`src/rtl/ifetch_queue.sv`:
```
// Instruction fetch unit with a credit-limited prefetch queue and redirect flush.
// Optional statistics counters are enabled with the IFQ_STATS_EN macro.
module ifetch_queue #(
  parameter int          DEPTH    = 4,
  parameter logic [31:0] RESET_PC = 32'h0000_0000
) (
  input  logic        clk,
  input  logic        rst,
  output logic        imem_req_valid,
  input  logic        imem_req_ready,
  output logic [31:0] imem_req_addr,
  input  logic        imem_resp_valid,
  input  logic [31:0] imem_resp_data,
  input  logic        redirect_valid,
  input  logic [31:0] redirect_pc,
  output logic        instr_valid,
  input  logic        instr_ready,
  output logic [31:0] instr,
  output logic [31:0] instr_pc
`ifdef IFQ_STATS_EN
  ,
  output logic [31:0] stat_fetched,
  output logic [31:0] stat_dropped
`endif
);

  localparam int PW = $clog2(DEPTH);
  localparam logic [PW+1:0] DEPTH_W = (PW+2)'(DEPTH);
  localparam logic [PW-1:0] PTR_ONE = 1;

  typedef enum logic {RUN, DRAIN} state_t;

  state_t        state_reg;
  logic [31:0]   fpc_reg;
  logic [31:0]   instr_mem  [DEPTH];
  logic [31:0]   pc_mem     [DEPTH];
  logic [31:0]   shadow_mem [DEPTH];
  logic [PW-1:0] wr_ptr_reg, rd_ptr_reg, sh_wr_reg, sh_rd_reg;
  logic [PW:0]   count_reg, outstanding_reg, drop_reg;
  logic [PW:0]   count_next, outstanding_next, drop_next;

  logic req_fire, resp_fire, resp_keep, consume, draining;

  // Credits cover both queued and in-flight words, so every response has a slot.
  assign imem_req_valid = ~rst & (({1'b0, count_reg} + {1'b0, outstanding_reg}) < DEPTH_W);
  assign imem_req_addr  = fpc_reg;

  assign draining  = (state_reg == DRAIN);
  assign req_fire  = imem_req_valid & imem_req_ready;
  assign resp_fire = imem_resp_valid & (outstanding_reg != '0);
  assign resp_keep = resp_fire & ~draining & ~redirect_valid;

  assign instr_valid = ~rst & (count_reg != '0);
  assign consume     = instr_valid & instr_ready & ~redirect_valid;
  assign instr       = instr_valid ? instr_mem[rd_ptr_reg] : '0;
  assign instr_pc    = instr_valid ? pc_mem[rd_ptr_reg] : '0;

  always_comb begin
    outstanding_next = outstanding_reg + (PW+1)'(req_fire) - (PW+1)'(resp_fire);
    count_next       = count_reg + (PW+1)'(resp_keep) - (PW+1)'(consume);
    drop_next        = drop_reg - (PW+1)'(resp_fire & draining);
    if (redirect_valid) begin
      count_next = '0;
      drop_next  = outstanding_next;
    end
  end

  always_ff @(posedge clk) begin
    if (rst) begin
      state_reg       <= RUN;
      fpc_reg         <= RESET_PC;
      wr_ptr_reg      <= '0;
      rd_ptr_reg      <= '0;
      sh_wr_reg       <= '0;
      sh_rd_reg       <= '0;
      count_reg       <= '0;
      outstanding_reg <= '0;
      drop_reg        <= '0;
    end else begin
      count_reg       <= count_next;
      outstanding_reg <= outstanding_next;
      drop_reg        <= drop_next;
      if (req_fire)
        sh_wr_reg <= sh_wr_reg + PTR_ONE;
      if (resp_fire)
        sh_rd_reg <= sh_rd_reg + PTR_ONE;
      if (redirect_valid) begin
        fpc_reg    <= redirect_pc & 32'hFFFF_FFFC;
        wr_ptr_reg <= '0;
        rd_ptr_reg <= '0;
        state_reg  <= (drop_next != '0) ? DRAIN : RUN;
      end else begin
        if (req_fire)
          fpc_reg <= fpc_reg + 32'd4;
        if (resp_keep)
          wr_ptr_reg <= wr_ptr_reg + PTR_ONE;
        if (consume)
          rd_ptr_reg <= rd_ptr_reg + PTR_ONE;
        if (draining && drop_next == '0)
          state_reg <= RUN;
      end
    end
  end

  // Storage carries no reset; validity is tracked by the counters above.
  always_ff @(posedge clk) begin
    if (req_fire)
      shadow_mem[sh_wr_reg] <= fpc_reg;
    if (resp_keep) begin
      instr_mem[wr_ptr_reg] <= imem_resp_data;
      pc_mem[wr_ptr_reg]    <= shadow_mem[sh_rd_reg];
    end
  end

`ifdef IFQ_STATS_EN
  logic [31:0] stat_fetched_reg, stat_dropped_reg;

  always_ff @(posedge clk) begin
    if (rst) begin
      stat_fetched_reg <= '0;
      stat_dropped_reg <= '0;
    end else begin
      if (resp_keep)
        stat_fetched_reg <= stat_fetched_reg + 32'd1;
      if (resp_fire & ~resp_keep)
        stat_dropped_reg <= stat_dropped_reg + 32'd1;
    end
  end

  assign stat_fetched = stat_fetched_reg;
  assign stat_dropped = stat_dropped_reg;
`endif

endmodule

```
`config.mk`:
```
export PLATFORM = asap7
export DESIGN_NAME = ifetch_queue
export DESIGN_NICKNAME = d
export VERILOG_FILES = /design/src/rtl/ifetch_queue.sv
export SDC_FILE = /design/constraint.sdc
export NUM_CORES = 1
export LEC_CHECK = 0
export ABC_AREA = 1
export BUFFER_PORTS_ARGS = -buffer_cell BUFx2_ASAP7_75t_R
export CELL_PAD_IN_SITES_DETAIL_PLACEMENT = 1
export CELL_PAD_IN_SITES_GLOBAL_PLACEMENT = 2
export CORE_MARGIN = 1
export CORE_UTILIZATION = 40
export CORNER = WC
export CTS_CLUSTER_DIAMETER = 50
export DETAILED_ROUTE_END_ITERATION = 7
export PLACE_DENSITY_LB_ADDON = 0.3
export SKIP_CTS_REPAIR_TIMING = 1
export SLEW_MARGIN = 20
export SYNTH_ARGS = -nofsm -noshare
export SYNTH_HDL_FRONTEND = slang
export SYNTH_SLANG_ARGS = --single-unit
```
`constraint.sdc`:
```
# times in ps, capacitances in fF
create_clock -name clk -period 680 [get_ports clk]
set_input_delay 68 -clock clk [delete_from_list [all_inputs] [get_ports clk]]
set_output_delay 68 -clock clk [all_outputs]
set_load 5 [all_outputs]
```
* Word-level counts from Yosys, hierarchy flattened
Memories as Yosys holds them, arrays and structs flattened. A register that Yosys moved wholly into a read port is not among the register bits.
Cells that the tools add are included.
** Word-level totals
- Register bits :: 50
- Bits in latches :: 0
- Memory bits (writable) :: 384
- Bits in read-only memories :: 0
- Bits of input ports :: 70
- Output and inout port bits :: 98
- Logic and storage cells :: 63
- Memories kept :: 3
** Memory list
- instr_mem :: depth 4, bits a word 32, read ports 1, clocked after Yosys merged registers in 1, wr ports 1, RTL line 35 : logic [31:0] instr_mem [DEPTH];
- pc_mem :: depth 4, bits a word 32, read ports 1, clocked after Yosys merged registers in 1, wr ports 1, RTL line 36 : logic [31:0] pc_mem [DEPTH];
- shadow_mem :: depth 4, bits a word 32, read ports 1, clocked after Yosys merged registers in 1, wr ports 1, RTL line 37 : logic [31:0] shadow_mem [DEPTH];
** Cells by class
- Add/sub/neg operators :: 11
- Multipliers :: 0
- Divide/modulo/power cells :: 0
- Magnitude comparators :: 1
- Eq/ne operators :: 0
- Shift operators :: 0
- Muxes and demuxes :: 18
- Bitwise operators :: 12
- Reductions and logical operators :: 8
** Operators by type and width (count)
- $mux 32 :: 4
- $add 32x3->32 const B :: 1
- $mux 2 :: 6
- $and 1x1->1 :: 9
- $reduce_bool 3->1 :: 3
- $sub 3x1->3 :: 3
- $add 2x1->2 const B :: 4
- $mux 1 :: 7
- $add 3x1->3 :: 2
- $add 3x3->4 :: 1
- $lt 4x3->1 const B :: 1
- $reduce_bool 2->1 :: 2
- $logic_not 3->1 :: 1
- $mux 3 :: 1
- $not 1->1 :: 3
- $reduce_or 2->1 :: 1
- $logic_and 1x1->1 :: 1

* Depth between registers and ports, before layout
Gate-level depths: netlist of the first run.
- Depth after elaboration :: 11
- Depth in mapped cells :: 15
- Depth with buffers taken out :: 13

* Worst setup path after synthesis of the first run
Ideal clock, no wire load.
- Path kind :: reg-to-reg
- From :: register outstanding_reg[1]
- To :: register state_reg (netlist: draining)
- Library setup time :: 30.0 ps
- Arrival time :: 550.1 ps
- Required time :: 650.0 ps
- Path slack :: 99.9 ps
- Cell stages (with the launch flop) :: 14
- Buffers on the path :: 1
- Period minus slack after synthesis :: 580.1 ps
- Cells stage by stage :: DFFHQNx1 OR2x2 OA21x2 OAI21x1 NOR2x2 BUFx6f NAND2x1 NAND2x1 AND2x2 FAx1 AND2x2 AOI21x1 NOR2x1 AOI21x1
** On the way
- Longest elaborated chain between the ends :: 10
- Elaborated cells between the ends (all ways) :: 17
- Those cells by class :: 4 x add/sub; 1 x order compare; 3 x mux; 4 x bitwise; 5 x reduce/logical
** Ends and longest elaborated chain
- start, declared :: RTL line 39 : logic [PW:0] count_reg, outstanding_reg, drop_reg;
- start signal, assigned :: RTL line 81 : outstanding_reg <= outstanding_next;
- $add 3x3->4 :: RTL line 45 : assign imem_req_valid = ~rst & (({1'b0, count_reg} + {1'b0, outstanding_reg}) < DEPTH_W);
- $lt 4x3->1 :: RTL line 45
- $and 1x1->1 :: RTL line 45
- $and 1x1->1 :: RTL line 49 : assign req_fire = imem_req_valid & imem_req_ready;
- $add 3x1->3 :: RTL line 59 : outstanding_next = outstanding_reg + (PW+1)'(req_fire) - (PW+1)'(resp_fire);
- $sub 3x1->3 :: RTL line 59
- $mux 3 * :: RTL line 62 : if (redirect_valid) begin
- $reduce_bool 3->1 or $logic_not 3->1 (tied branches) :: RTL line 91, 99
- $mux 1 or $logic_and 1x1->1 (tied branches) :: RTL line 91, 99
- $mux 1 or $reduce_bool 2->1 (tied branches)
- end signal, assigned :: RTL line 91 : state_reg <= (drop_next != '0) ? DRAIN : RUN;
- end, declared :: RTL line 33 : state_t state_reg;
Every way passes the cells marked *; elsewhere a longest branch is shown, timed or not.
A chain may end at the register's enable or synchronous reset.

==> results of run 1 <==
metal layers:
layer  wire (um)  vias up
M7             0        -
M6             0        0
M5            89        0
M4           364      103
M3          2920      661
M2          2620    10443
M1             -     7409
metrics by stage:
step / worst slack, ps / util [%] / hold slack [ps] / cell area (um^2)
final: 16.0 / 44.8 / 9.91 / 304
after global routing: 2.72 / 44.8 / 3.33 / 304
after CTS: 12.4 / 43.5 / -43.1 / 296
after detailed placement: 94.8 / 42.1 / 96.0 / 286
after global placement: 94.5 / 42.1 / 96.0 / 286
after floorplan: 99.9 / - / 78.2 / 276
worst min-delay path by stage:
stage | from | cells past startpoint | endpoint
2_1_floorplan | redirect_pc[19] | 2 | imem_req_addr[19]$_SDFFE_PP0P_
3_3_place_gp | shadow_mem[3][3]$_DFFE_PP_ | 2 | shadow_mem[3][3]$_DFFE_PP_
3_5_place_dp | shadow_mem[3][17]$_DFFE_PP_ | 2 | shadow_mem[3][17]$_DFFE_PP_
4_1_cts | redirect_pc[14] | 2 | imem_req_addr[14]$_SDFFE_PP0P_
5_1_grt | redirect_pc[4] | 5 | imem_req_addr[4]$_SDFFE_PP0P_
6_report | redirect_pc[4] | 5 | imem_req_addr[4]$_SDFFE_PP0P_
cells in the mapped netlist:
cell type	count	area, um^2
AO21x1	629	55.0
DFFHQNx1	420	122
NOR2x1	285	24.9
NAND2x1	185	16.2
OA21x2	144	14.7
BUFx2	111	8.09
AOI21x1	86	10.0
INVx1	52	2.27
BUFx3	39	3.41
AND2x2	20	1.75
AND3x1	19	1.66
OAI21x1	13	1.52
AOI22x1	11	1.60
BUFx6f	11	1.60
XOR2x2	10	1.60
NAND3x1	9	1.44
INVx2	8	0.467
AO22x1	7	0.919
OR3x1	6	0.525
NAND2x2	5	0.729
NOR2x2	5	0.729
BUFx4f	4	0.467
OR2x2	4	0.350
NOR3x1	3	0.481
AND3x4	2	0.408
AO32x1	2	0.233
FAx1	2	0.408
AND2x4	1	0.146
AND4x1	1	0.102
INVx3	1	0.0729
MAJx2	1	0.131
NAND3x2	1	0.292
NOR3x2	1	0.292
OA211x2	1	0.117
TIELOx1	1	0.0437
XNOR2x2	1	0.160
final cells by class:
class                   instances  area share, %
clock buffers                  42           3.09
tie cells                       4         0.0575
multi-input cells            1454           44.9
well taps                     241           2.31
flip-flops and latches        420           40.3
inverters                      61          0.968
repair buffers                320           8.41
clock inverters                 1         0.0240
power by group:
group	switching, mW	total (mW)	internal [mW]	leakage [nW]
Sequential	0.102	0.971	0.868	1350
Combinational	0.273	0.611	0.336	2270
Clock	0.193	0.414	0.220	196
Total	0.568	2.00	1.42	3810
cells by family (layout without fill, tap and decap cells):
logic type                 after synthesis  after routing  share of synthesized area (%)
AOI/OAI and AO/OA                      893            893                           30.6
and+or+nand+nor                        547            547                           18.2
DFF                                    420            420                           44.5
buffers and inverters                  226            424                           5.95
xor gates and xnor gates                11             11                          0.641
adders and majority gates                3              3                          0.196
other                                    1              4                         0.0159
worst max-delay path, delay by kind of cell (launching register included):
kind	cells	cell delay, ps
flip-flops	1	151
AO/OA/AOI/OAI	3	117
buffers and inverters	2	156
==> impl_metrics.yaml, run 1 <==
outcome:
  outcome: "complete, no violations"
finish:
  mostFrequentLayoutCells: "629 x AO21x1, 417 x DFFHQNx1, 291 x BUFx2, 285 x NOR2x1, 185 x NAND2x1"
  seq_area_um2: 123
  top_regs: "instr_mem: 128 flops, pc_mem: 120 flops, shadow_mem: 120 flops"
  largest_reg_flops: 128
  syn2layout_area_growth_pct: 10.5
  num_antenna_cells: 0
  multi_input_area_um2: 136
  final_common_cell: "AO21x1"
  drive_gt1_share_pct: 25.0
  nFillCells: 4296
  regMostFlops: "instr_mem"
  nets: 2357
  fin_cells: 2543
critical_path:
  required_ps: 612
  rrSetupSlack_ps: 92
  start_kind: "register"
  r2r_cells: 12
  worst_setup_path_end_kind: "primary output"
  regToRegStartpoint: "outstanding_reg[1]$_SDFF_PP0_"
  r2r_end: "draining$_SDFFE_PP0P_"
  critPathMaxStageDelay_ps: 151
  crit_fanout: 110
  cp_slowest_cell: "DFFHQNx3"
  critical_path_class: "register to primary output"
  cp_cell_sequence: "BUFx6f, AO21x1, AO21x1, AOI21x1, BUFx2"
  endpoint: "instr[8]"
  critPathArrivalTime_ps: 596
  cpMostUsedCell: "AO21x1"
clock_network:
  cts_buffer_depth: 3
  root_buffer: "BUFx8"
  cts_buffers: 24
  h-tree-depth: 1
  clk_pin_slew_ps: 23
  cts.sinks: 420
  cts_tree: "built"
  clk_latency_ps: 137
place:
  io_buffers: 161
  routabilityCongestion: 0.527
  dp_cells: 2388
  hpwl_mm: 3.85
die:
  rows: 96
  die_w_um: 28.2
  start_util_pct: 40.6
  core-area_um2: 679
  io_pins: 168
  die_y_um: 28.2
  dieArea_um2: 797
grt:
  grt_pass1_wl_mm: 9.25
  grt-ovfl-total: 0
  grtUsagem4_pct: 1.52
  gr-usage-all-layers_pct: 8.79
  grt_util_m2_pct: 21.5
  grt_max_degree: 111
  grtUsagem3_pct: 18.3
  grt_pass1_vias: 17728
  top_usage_layer: "M2"
synthesis:
  avgSynthCellArea_um2: 0.131
  synth-seq-cells: 420
  synth_cell_type_count: 36
  syn-instance-count: 2101
  synth_warnings: 1
  netlist_area_um2: 275
  ys_seq_area_share_pct: 44.5
route:
  firstDrtPassIters: 4
  wirelength_mm: 5.99
  vias: 18616
  drtIter0Drc: 360
  vias_per_cell: 7.32
  ant_nets: 0
  drc: 0
  routedWlPerCell_um: 2.35
sta:
  setup_tns_ps: 0
  clock-skew-final_ps: 15.7
  setup_viol: 0
  finalHoldViolations: 0
  rsz0062_at_grt: "false"
  finalCriticalPeriod_ps: 664
  slew_violations: 0
  worst_pin_slew_ps: 251
  max_slew_margin_pct: 21.6
  max_freq_mhz: 1510
  period_share_pct: 97.7
job:
  maxCapViolCount: 0
pwr:
  fin_total_pwr_mw: 2.00
  p_per_area_nw_per_um2: 6560
  p_leak_nw: 3810
  ir_worst_vdd_mv: 2.35
worst_hold_path:
  hold_path.class: "input port to register"
Note: power is estimated with default switching activity, not from simulation.
==> run 2: changes to the inputs <==
- clock period: 680 -> 760 ps (I/O delays scaled with it)
==> run 2 against run 1 <==
  * Sequential power decreased by 11%
  * Total power decreased by 9.9%
  * Wire length grew 0.40%
  * Cell count decreased by 0.24%
  * Critical endpoint is now instr_pc[20]
  * Register-to-register slack improved by 56 ps
  * Clock-buffer cell count decreased by 2
  * Global-route usage hardly changed
  * Design area about the same
  * Sequential cell count unchanged
  * Combinational power down 11%
==> impl_metrics.yaml, run 2 (synthesis gave the netlist of run 1 again) <==
die:
  core-area_um2: 679
  die_w_um: 28.2
  start_util_pct: 40.6
  die_y_um: 28.2
  io_pins: 168
  rows: 96
  dieArea_um2: 797
critical_path:
  critPathArrivalTime_ps: 617
  crit_fanout: 25
  worst_setup_path_end_kind: "primary output"
  start_kind: "register"
  rrSetupSlack_ps: 148
  required_ps: 684
  critical_path_class: "register to primary output"
pwr:
  p_per_area_nw_per_um2: 5910
  ir_worst_vdd_mv: 2.65
  p_leak_nw: 3790
  fin_total_pwr_mw: 1.80
finish:
  fin_util_pct: 44.8
  largest_reg_flops: 128
  nets: 2351
  final_common_cell: "AO21x1"
  num_antenna_cells: 0
  top_regs: "instr_mem: 128 flops, pc_mem: 120 flops, shadow_mem: 120 flops"
  nFillCells: 4221
  regMostFlops: "instr_mem"
  syn2layout_area_growth_pct: 10.4
  mostFrequentLayoutCells: "629 x AO21x1, 417 x DFFHQNx1, 290 x BUFx2, 285 x NOR2x1, 185 x NAND2x1"
  drive_gt1_share_pct: 24.8
place:
  routabilityCongestion: 0.525
  hpwl_mm: 3.83
  pre_cts_ws_ps: 145
  io_buffers: 161
clock_network:
  cts_tree: "built"
  h-tree-depth: 1
  clk_latency_ps: 140
  cts_buffers: 25
  root_buffer: "BUFx8"
  cts_buffer_depth: 3
  clk_pin_slew_ps: 23
  cts.sinks: 420
route:
  wirelength_mm: 6.01
  drc: 0
  routedWlPerCell_um: 2.37
  ant_nets: 0
  vias: 18553
  firstDrtPassIters: 4
  vias_per_cell: 7.31
  drtIter0Drc: 270
sta:
  worst_pin_slew_ps: 266
  max_freq_mhz: 1440
  rsz0062_at_grt: "false"
  setup_viol: 0
  finalCriticalPeriod_ps: 693
  whs_ps: 7.50
  finalHoldViolations: 0
  period_share_pct: 91.2
  setup_slack_ps: 67.1
  setup_tns_ps: 0
  clock-skew-final_ps: 15.2
  slew_violations: 0
  max_slew_margin_pct: 17.0
grt:
  gr-usage-all-layers_pct: 8.81
  grt-ovfl-total: 0
  grt_pass1_wl_mm: 9.28
  grt_pass1_vias: 17678
  grt_max_degree: 95
job:
  maxCapViolCount: 0
outcome:
  outcome: "complete, no violations"
worst_hold_path:
  hold_path.class: "input port to register"
-- run 2: changes by cell type in the layout (fill, tap and decap cells not counted) --
cell / before / now
BUFx16f: 22 / 24
INVx3: 3 / 5
INVx8: 0 / 1
BUFx6f: 19 / 12
BUFx2: 291 / 290
BUFx4f: 6 / 4
BUFx5: 6 / 7
BUFx3: 10 / 7
BUFx24: 0 / 1
-- run 2: worst max-delay path, stage by stage, from the launching register on --
cell and delay (ps):
DFFHQNx3 154, INVx3 84, BUFx3 87, AO21x1 39, AO21x1 28, AOI21x1 18, BUFx2 53
-- run 2: worst paths after layout --
| kind | startpoint | end | depth (start not counted) |
|---|---|---|---|
| setup / recovery | register | instr_pc[20] | 6 |
| hold / removal | imem_resp_data[18] | instr_mem[3][18]$_DFFE_PP_ | 3 |
| hold reg to reg | shadow_mem[3][20]$_DFFE_PP_ | shadow_mem[3][20]$_DFFE_PP_ | 2 |
| setup reg to reg | outstanding_reg[1]$_SDFF_PP0_ | draining$_SDFFE_PP0P_ | 12 |
-- run 2: power by group --
group / internal [mW] / switching, mW
registers: 0.776 / 0.0914
logic: 0.301 / 0.242
clock network: 0.206 / 0.178
total: 1.28 / 0.511
-- run 2: stage by stage --
stage | instances | cell area [um^2]
2_1_floorplan | 2104 | 276
3_3_place_gp | 2377 | 285
3_5_place_dp | 2379 | 285
4_1_cts | 2423 | 295
5_1_grt | 2537 | 304
6_report | 2537 | 304
-- run 2: cell type report --
type                    instances  area, um^2  area share, %
repair buffers                313        25.0           8.23
tie cells                       4       0.175         0.0575
clock inverters                 4       0.365          0.120
well taps                     241        7.03           2.31
multi-input cells            1454         136           44.9
clock buffers                  40        9.56           3.15
inverters                      61        2.95          0.968
flip-flops and latches        420         123           40.3
-- run 2: metal layers --
| metal | vias up | share of wire (%) | wire length, um | GRT usage [%] |
|---|---|---|---|---|
| M1 | 7397 | - | - | - |
| M2 | 10467 | 44 | 2630 | 21.2 |
| M3 | 589 | 49 | 2950 | 18.5 |
| M4 | 100 | 5.4 | 326 | 1.80 |
| M5 | 0 | 1.7 | 105 | 1.13 |
| M6 | 0 | 0 | 0 | 0 |
| M7 | - | 0 | 0 | 0 |
==> run 3: changes to the inputs <==
- ABC_CLOCK_PERIOD_IN_PS: not set -> 760
- RECOVER_POWER: not set -> 50
==> run 3 against run 2 <==
  * The flow now finishes with violations (max-slew violations)
  * Total power hardly changed
  * Sequential cell count is the same
  * Worst setup slack worse by 18 ps
  * Clock skew about the same
  * Sequential share of layout area is 0.13 points higher
  * Critical path depth is 3 higher
  * Die area is the same
  * Global-route usage unchanged
  * Highest routed layer unchanged
==> impl_metrics.yaml, run 3 (synthesis gave the netlist of run 1 again) <==
critical_path:
  rrSetupSlack_ps: 49
  crit_fanout: 92
  critPathArrivalTime_ps: 833
  required_ps: 881
  worst_setup_path_end_kind: "register"
  start_kind: "register"
  critical_path_class: "register to register"
clock_network:
  root_buffer: "BUFx8"
  clk_pin_slew_ps: 24
  cts.sinks: 420
  cts_buffer_depth: 3
  cts_tree: "built"
  cts_buffers: 25
  h-tree-depth: 1
  clk_latency_ps: 140
sta:
  max_slew_margin_pct: -46.4
  setup_slack_ps: 48.6
  setup_tns_ps: 0
  max_freq_mhz: 1410
  clock-skew-final_ps: 15.2
  setup_viol: 0
  worst_pin_slew_ps: 468
  finalCriticalPeriod_ps: 711
  rsz0062_at_grt: "false"
  slew_violations: 262
  finalHoldViolations: 0
  whs_ps: 7.56
  period_share_pct: 93.6
die:
  io_pins: 168
  die_y_um: 28.2
  die_w_um: 28.2
  core-area_um2: 679
  rows: 96
  dieArea_um2: 797
  start_util_pct: 40.6
outcome:
  violations: "max-slew violations"
  outcome: "complete, but fails checks"
route:
  vias_per_cell: 7.31
  wirelength_mm: 6.01
  firstDrtPassIters: 4
  drtIter0Drc: 283
  ant_nets: 0
  drc: 0
  routedWlPerCell_um: 2.37
  vias: 18542
finish:
  num_antenna_cells: 0
  top_regs: "instr_mem: 128 flops, pc_mem: 120 flops, shadow_mem: 120 flops"
  mostFrequentLayoutCells: "629 x AO21x1, 417 x DFFHQNx1, 296 x BUFx2, 287 x NOR2x1, 189 x NAND2x1"
  design_area_um2: 303
  largest_reg_flops: 128
  syn2layout_area_growth_pct: 10.1
  fin_util_pct: 44.7
  drive_gt1_share_pct: 24.2
  regMostFlops: "instr_mem"
  final_common_cell: "AO21x1"
  nets: 2351
  nFillCells: 4225
  fin_cells: 2537
grt:
  grt_pass1_wl_mm: 9.28
  grt_max_degree: 95
  gr-usage-all-layers_pct: 8.81
  grt-ovfl-total: 0
  grt_pass1_vias: 17678
worst_hold_path:
  hold_path.class: "input port to register"
place:
  dp_cells: 2379
  routabilityCongestion: 0.525
  hpwl_mm: 3.83
  pre_cts_ws_ps: 145
  io_buffers: 161
  dpl_cell_area_um2: 285
job:
  maxCapViolCount: 0
pwr:
  ir_worst_vdd_mv: 2.64
  fin_total_pwr_mw: 1.80
  p_per_area_nw_per_um2: 5930
  p_leak_nw: 3760
-- run 3: cell types whose count changed in the layout (fill, tap and decap cells not counted) --
cell / change
INVx1: +8
INVx2: -7
BUFx2: +6
BUFx6f: -4
NAND2x1: +4
NAND2x2: -4
BUFx5: -2
NOR2x1: +2
NOR2x2: -2
AND2x2: +1
AND2x4: -1
BUFx3: +1
BUFx4f: -1
INVx3: -1
-- run 3: path summary, 6_finish.rpt --
path,start,end,depth (start not counted)
setup / recovery,outstanding_reg[1]$_SDFF_PP0_,instr_mem[1][19]$_DFFE_PP_,9
hold / removal,imem_resp_data[18],instr_mem[3][18]$_DFFE_PP_,3
setup reg to reg,outstanding_reg[1]$_SDFF_PP0_,instr_mem[1][19]$_DFFE_PP_,9
hold reg to reg,shadow_mem[3][20]$_DFFE_PP_,shadow_mem[3][20]$_DFFE_PP_,2
-- run 3: layout make-up --
class,instances,area (um^2),share of cell area [%]
Clock inverter,4,0.365,0.120
Multi-Input combinational cell,1454,136,44.9
Sequential cell,420,123,40.4
Tap cell,241,7.03,2.32
Inverter,61,2.81,0.928
Timing Repair Buffer,313,24.6,8.12
Clock buffer,40,9.56,3.15
Tie cell,4,0.175,0.0577
-- run 3: power by group --
group / total (mW) / leakage [nW] / switching [mW] / internal (mW)
sequential: 0.869 / 1350 / 0.0914 / 0.776
clock: 0.383 / 207 / 0.177 / 0.206
combinational: 0.545 / 2200 / 0.241 / 0.302
-- run 3: critical path: stages, from the launching register on --
cell      delay [ps]
DFFHQNx1         112
NAND2x1           34
OAI21x1           40
INVx1             38
AND3x4            56
NAND2x1           39
NOR2x2            22
BUFx3            192
NOR2x1            70
AO21x1            47
-- run 3: layer usage --
layer | wire length (um) | part of all wire, % | track usage [%]
M2 | 2630 | 44 | 21.2
M3 | 2950 | 49 | 18.5
M4 | 334 | 5.6 | 1.80
M5 | 104 | 1.7 | 1.13
M6 | 0 | 0 | 0
M7 | 0 | 0 | 0
